File: src/rtl/d_mem_bram.sv
// Single-port CPU data memory on an inferred block RAM with a d_req/d_ack handshake.
// Optional post-reset zero-fill sweep is compiled in when D_MEM_CLEAR_EN is defined.
`ifndef DIRECTION_WRITE
`define DIRECTION_WRITE 1'b1
`endif

module d_mem_bram #(
  parameter int d_addr_width  = 8,
  parameter int d_data_width  = 8,
  parameter int d_mem_length  = 256,
  parameter int d_wait_states = 0
) (
  input  logic                    clk,
  input  logic                    rst,
  input  logic                    d_req,
  input  logic                    d_dir,
  input  logic [d_addr_width-1:0] d_addr,
  input  logic [d_data_width-1:0] d_wdata,
  output logic                    d_ack,
  output logic [d_data_width-1:0] d_rdata,
  output logic                    busy
);

  localparam int IDX_W = (d_mem_length > 1) ? $clog2(d_mem_length) : 1;
  localparam logic [3:0] WAIT_INIT = (d_wait_states > 0) ? 4'(d_wait_states - 1) : 4'd0;
  localparam logic [IDX_W-1:0] LAST_IDX = IDX_W'(d_mem_length - 1);

  typedef enum logic [1:0] {
    S_CLEAR = 2'd0,
    S_IDLE  = 2'd1,
    S_WAIT  = 2'd2,
    S_ACK   = 2'd3
  } state_t;

`ifdef D_MEM_CLEAR_EN
  localparam state_t RESET_STATE = S_CLEAR;
  localparam logic   RESET_BUSY  = 1'b1;
  logic [IDX_W-1:0] clr_addr_q, clr_addr_d;
`else
  localparam state_t RESET_STATE = S_IDLE;
  localparam logic   RESET_BUSY  = 1'b0;
`endif

  logic [d_data_width-1:0] mem_q [0:d_mem_length-1];

  state_t                  state_q, state_d;
  logic [3:0]              wcnt_q, wcnt_d;
  logic                    ack_q;
  logic                    busy_q;
  logic [d_data_width-1:0] rdata_q;

  logic                    in_range_s;
  logic                    is_write_s;
  logic                    mem_we_s;
  logic [IDX_W-1:0]        mem_waddr_s;
  logic [d_data_width-1:0] mem_wdata_s;
  logic                    rd_en_s;

  assign in_range_s = (32'(d_addr) < d_mem_length);
  assign is_write_s = (d_dir == `DIRECTION_WRITE);

  // Next-state logic and RAM port control.
  always_comb begin
    state_d     = state_q;
    wcnt_d      = wcnt_q;
    mem_we_s    = 1'b0;
    mem_waddr_s = d_addr[IDX_W-1:0];
    mem_wdata_s = d_wdata;
    rd_en_s     = 1'b0;
`ifdef D_MEM_CLEAR_EN
    clr_addr_d  = clr_addr_q;
`endif
    case (state_q)
`ifdef D_MEM_CLEAR_EN
      S_CLEAR: begin
        mem_we_s    = 1'b1;
        mem_waddr_s = clr_addr_q;
        mem_wdata_s = {d_data_width{1'b0}};
        if (clr_addr_q == LAST_IDX) begin
          state_d = S_IDLE;
        end else begin
          clr_addr_d = clr_addr_q + IDX_W'(1);
        end
      end
`endif
      S_IDLE: begin
        if (d_req) begin
          // Out-of-range writes are acknowledged but never reach the array.
          mem_we_s = is_write_s && in_range_s;
          rd_en_s  = !is_write_s;
          if (d_wait_states > 0) begin
            state_d = S_WAIT;
            wcnt_d  = WAIT_INIT;
          end else begin
            state_d = S_ACK;
          end
        end else begin
          state_d = S_IDLE;
        end
      end
      S_WAIT: begin
        if (wcnt_q == 4'd0) begin
          state_d = S_ACK;
        end else begin
          wcnt_d = wcnt_q - 4'd1;
        end
      end
      S_ACK: begin
        state_d = S_IDLE;
      end
      default: begin
        state_d = S_IDLE;
      end
    endcase
  end

  // Control registers; ack and busy are registered from the next state.
  always_ff @(posedge clk) begin
    if (rst) begin
      state_q    <= RESET_STATE;
      wcnt_q     <= 4'd0;
      ack_q      <= 1'b0;
      busy_q     <= RESET_BUSY;
      rdata_q    <= {d_data_width{1'b0}};
`ifdef D_MEM_CLEAR_EN
      clr_addr_q <= {IDX_W{1'b0}};
`endif
    end else begin
      state_q    <= state_d;
      wcnt_q     <= wcnt_d;
      ack_q      <= (state_d == S_ACK);
      busy_q     <= (state_d == S_CLEAR);
`ifdef D_MEM_CLEAR_EN
      clr_addr_q <= clr_addr_d;
`endif
      if (rd_en_s) begin
        rdata_q <= in_range_s ? mem_q[d_addr[IDX_W-1:0]] : {d_data_width{1'b0}};
      end else begin
        rdata_q <= rdata_q;
      end
    end
  end

  // RAM write port; no reset so the array maps onto block RAM.
  always_ff @(posedge clk) begin
    if (mem_we_s && !rst) begin
      mem_q[mem_waddr_s] <= mem_wdata_s;
    end
  end

  assign d_ack   = ack_q;
  assign d_rdata = rdata_q;
  assign busy    = busy_q;

endmodule

File: config.mk
export PLATFORM = ihp-sg13g2
export DESIGN_NAME = d_mem_bram
export DESIGN_NICKNAME = d
export VERILOG_FILES = /design/src/rtl/d_mem_bram.sv
export SDC_FILE = /design/constraint.sdc
export NUM_CORES = 2
export LEC_CHECK = 0
export BUFFER_PORTS_ARGS = -buffer_cell sg13g2_buf_2
export CAP_MARGIN = 20
export CELL_PAD_IN_SITES_DETAIL_PLACEMENT = 0
export CELL_PAD_IN_SITES_GLOBAL_PLACEMENT = 1
export CORE_MARGIN = 24
export CORE_UTILIZATION = 55
export CTS_BUF_LIST = sg13g2_buf_16
export DETAILED_ROUTE_END_ITERATION = 10
export HOLD_SLACK_MARGIN = 0.02
export PLACE_DENSITY_LB_ADDON = 0.1
export SYNTH_ARGS = -nofsm -noshare
export SYNTH_HDL_FRONTEND = slang
export SYNTH_SLANG_ARGS = --single-unit
File: constraint.sdc
create_clock -name clk -period 1.75 [get_ports clk]
set_input_delay 0.2625 -clock clk [delete_from_list [all_inputs] [get_ports clk]]
set_output_delay 0.2625 -clock clk [all_outputs]
set_load 0.01 [all_outputs]
==> reports/results.md <==
| Group | Quantity | Value |
|---|---|---|
| global route | Global route total overflow | 0 |
| sta | PnR worst setup slack | -322 ps |
| sta | Max Freq | 483 MHz |
| placed design | Post-detailed-placement half-perimeter wirelength | 334000 µm |
| run status | Run status | complete, but fails checks |
| logic synthesis | Largest cells by area after synthesis | sg13g2_dfrbpq_1 55%, sg13g2_mux2_1 21%, sg13g2_mux4_1 9.3%, sg13g2_buf_8 3.9%, sg13g2_buf_4 1.5% |
| cts | Cts bufs inserted | 339 |
| cts | Clock tree from TritonCTS | done |
| cts | H-tree depth | 6 |
| floorplan | Count of inserted tapcells | 0 |
| route | DRC Markers | 0 |
| pwr | P_leak | 8630 nW |
| sta | Clk_skew | 12.4 ps |
| global route | Maximum number of pins on one net before global-route repair | 17 |
| placed design | Number of port buffers | 28 |
| route | Violation count after the first detailed-routing iteration | 3553 |
| finish | Register cell area after layout | 0.101 mm² |
| flow run | Count of maximum capacitance violations | 0 |
| sta | Max-fanout violation count | 1 |
| floorplan | Die boundary width | 625 µm |
| critical path | Gate family responsible for the most delay along the worst path | buffers and inverters |
| cts | Clock transition at path regs | 30 ps |
| global route | Global-route usage over all layers | 13.8% |
| route | Average detailed-routed wire length per instance | 42.7 µm |
| route | Total Routed Length | 427000 µm |
| global route | Vias in the first global route | 66.8k |
| critical path | Peak fanout along the critical path | 8 |
| critical path | Category of the worst setup path launch point | primary input |
| placed design | Worst slack, placed | -1030 ps |
| pwr | Internal cell power | 95.9 mW |
| critical path | Delay contributed by the slowest stage of the critical path | 410 ps |
| logic synthesis | Post-synth top cells | 2107 x sg13g2_mux2_1, 2063 x sg13g2_dfrbpq_1, 446 x sg13g2_mux4_1 |
| pwr | Max VDD drop | 0.0150 V |
| logic synthesis | Yosys warning total | 1 |
| finish | Ratio of cells with drive above 1 in the final layout | 15.8% |
| cts | Clock latency on the worst-skew pair | 460 ps |
| finish | Area added between synthesis and finish | 21.4% |
| pwr | Share of total power in combinational logic | 4.7% |
| cts | Clock Tree Root | sg13g2_buf_16 |
| floorplan | Effective utilization at floorplan | 55.3% |
| critical path | Top cell by count, worst path | sg13g2_buf_8 |
| logic synthesis | Share of the yosys chip area belonging to registers | 55.1% |
| route | Total via count after detailed routing | 62.1k |
| critical path | Data required time of the critical path | 2080 ps |
| logic synthesis | Number of cells produced by synthesis | 6729 |
| global route | Global-route wire length before repair | 599000 µm |
| logic synthesis | Ys flop type | sg13g2_dfrbpq_1 |
| finish | Utilization after layout | 67.1% |
| sta | Number of slew-limit violations in the final report | 0 |
| critical path | Buffers plus inverters on the worst setup path | 7 |
| pwr | Pwr per Cell Area | 511 mW/mm² |
| sta | Count of final setup violators | 63 |
| pwr | Clock network power share | 38.2% |
| placed design | Routability congestion estimate | 0.571 |
| floorplan | Die area | 0.391 mm² |
| critical path | Kind of critical path | primary input to flip-flop |
| cts | Maximum buffer depth of the clock tree | 4 |
| logic synthesis | Mean Syn Cell Area | 27.3 µm² |
| pwr | Net switching share of the total power | 15.7% |
| logic synthesis | Largest area contributor in the synthesized netlist | sg13g2_dfrbpq_1 |
| route | Vias per cell | 6.21 |
| pwr | Sw power | 17.8 mW |
| sta | Post-route fraction of the period consumed by the critical path | 118% |
| sta | Clock period minus worst slack | 2070 ps |
| route | Length of the first detailed-routing pass in iterations | 5 |
| finish | Multi-input gate area | 0.0676 mm² |
| critical path | List of cells traversed by the critical path | buf_2 > buf_8 > buf_8 > buf_8 > buf_1 > o21ai_1 > a22oi_1 > nand3_1 > buf_4 > nand4_1 > buf_4 > o21ai_1 > and4_1 > a21oi_2 |
| cts | CTS sink cnt | 2063 |
| sta | Actual slew at the worst max-slew pin | 592 ps |
| logic synthesis | Flops & latches, synth | 2063 |
| floorplan | FP Rows | 152 |
| logic synthesis | Most frequent cell after synthesis | sg13g2_mux2_1 |
| min path | Class of the tightest hold or removal check | primary input to flip-flop |
| floorplan | Die extent in y | 625 µm |
| route | Detail Route Antenna Nets | 0 |
| floorplan | Floorplan Core Area | 0.332 mm² |
| sta | Setup repair after global routing missed its margin | true |
| critical path | Slowest stage cell on the critical path | sg13g2_nand4_1 |
| global route | Antenna violations before repair | 8 |
| sta | Worst slew margin relative to its limit | 76.4% |
| pwr | Relative contribution of sequential cells to total power | 57.1% |
| finish | FILL cells | 14.3k |
| finish | Layout net count | 10.0k |
| logic synthesis | Cell variety after synth | 41 |
| critical path | Worst Path Arrival | 2400 ps |
| critical path | Crit. End Element | flip-flop |
| run status | Violations in the final reports | max-fanout violations, negative setup slack |
| logic synthesis | Post-synthesis instance area | 0.183 mm² |
| floorplan | Number of ports placed on the die boundary | 30 |
| sta | Number of endpoints with negative hold slack in the final report | 0 |
| logic synthesis | Yosys top cell area share | 55.1% |
cell usage in the layout, fill, tap and decap left out, drive strengths merged, types with 10 or more instances in the layout:
cell type and instances:
mux2 2107, tiehi 2063, dfrbpq 2063, buf 2025
mux4 446, nand2 331, o21ai 173, nand2b 164
a22oi 123, nand3 116, nor2 65, a21oi 62
a221oi 51, and2 45, nor2b 39, nand4 35
nor3 30, nor4 15, inv 11, or2 10
registers in the layout, indices dropped and copies added (netlist names):
register and flops:
mem_q 2048, wcnt_q 4, d_rdata 8, state_q 2, d_ack 1
path summary, 6_finish.rpt:
path | slack (ps) | cells past startpoint | startpoint | end
max | -320 | 14 | d_addr[1] | d_rdata[6]
min | 210 | 3 | d_wdata[4] | mem_q[172][4]
max reg2reg | -230 | 9 | mem_q[220][6] | d_rdata[6]
min reg2reg | 300 | 2 | wcnt_q[3] | wcnt_q[3]
per-layer routing:
layer / GRT usage, % / routed length, µm / up-vias
Metal5: 0.160 / 1810 / -
Metal4: 0.847 / 16700 / 67
Metal3: 23.3 / 197000 / 1397
Metal2: 31.6 / 211000 / 29539
Metal1: - / - / 31067
logic make-up after synthesis:
group | Yosys count | synth area share (%)
buffers and inverters | 834 | 8.07
muxes | 2553 | 30.1
DFF | 2063 | 55.1
other | 2 | 0.00791
and+or+nand+nor | 861 | 4.35
AOI/OAI and AO/OA | 415 | 2.35
xor gates and xnor gates | 1 | 0.00791
worst reg2reg max path, stage delays in order, from the launching register on:
cell             delay (ps)
sg13g2_dfrbpq_2         180
sg13g2_o21ai_1          290
sg13g2_a22oi_1          160
sg13g2_nand3_1          130
sg13g2_buf_4            150
sg13g2_nand4_1          410
sg13g2_buf_4            190
sg13g2_o21ai_1          100
sg13g2_and4_1           180
sg13g2_a21oi_2           60
what timing repair did:
action / 4_1_cts / 5_1_grt
hold buffers: 3 / 0
endpoints found under the hold margin: 9 / 0
setup endpoints to repair: 1635 / 56
pin swaps: 9 / 19
gates resized for setup: 14 / 23
setup buffers: 2 / 2
power groups by stage:
stage          combinational [mW]  clock [mW]  sequential (mW)
2_1_floorplan                3.52           0             65.3
3_3_place_gp                 5.19           0             65.4
3_5_place_dp                 5.22           0             65.4
4_1_cts                      5.25        43.5             64.9
5_1_grt                      5.72        45.2             64.9
6_report                     5.38        43.5             64.9
per-stage QoR:
| step | cell area (µm²) | hold WS (ps) | instances | power [mW] | setup TNS, ps |
|---|---|---|---|---|---|
| floorplan | 198000 | 266 | 8791 | 68.8 | 0 |
| global placement | 207000 | 279 | 9643 | 70.6 | -674850 |
| detailed placement | 207000 | 297 | 9646 | 70.7 | -1422320 |
| CTS | 222000 | 44.1 | 9996 | 114 | -209 |
| global route | 223000 | 49.0 | 9997 | 116 | -262 |
| finish | 223000 | 207 | 9997 | 114 | -2280 |
layout make-up:
cell class                      count  area share [%]
Sequential cell                  2063            45.4
Multi-Input combinational cell   3830            30.4
Timing Repair Buffer             1683            10.4
Clock buffer                      345            7.03
Tie cell                         2064            6.73
Inverter                           10          0.0269
Clock inverter                      1         0.00245
Antenna cell                        1         0.00245
(Power assumes the default switching activity.)
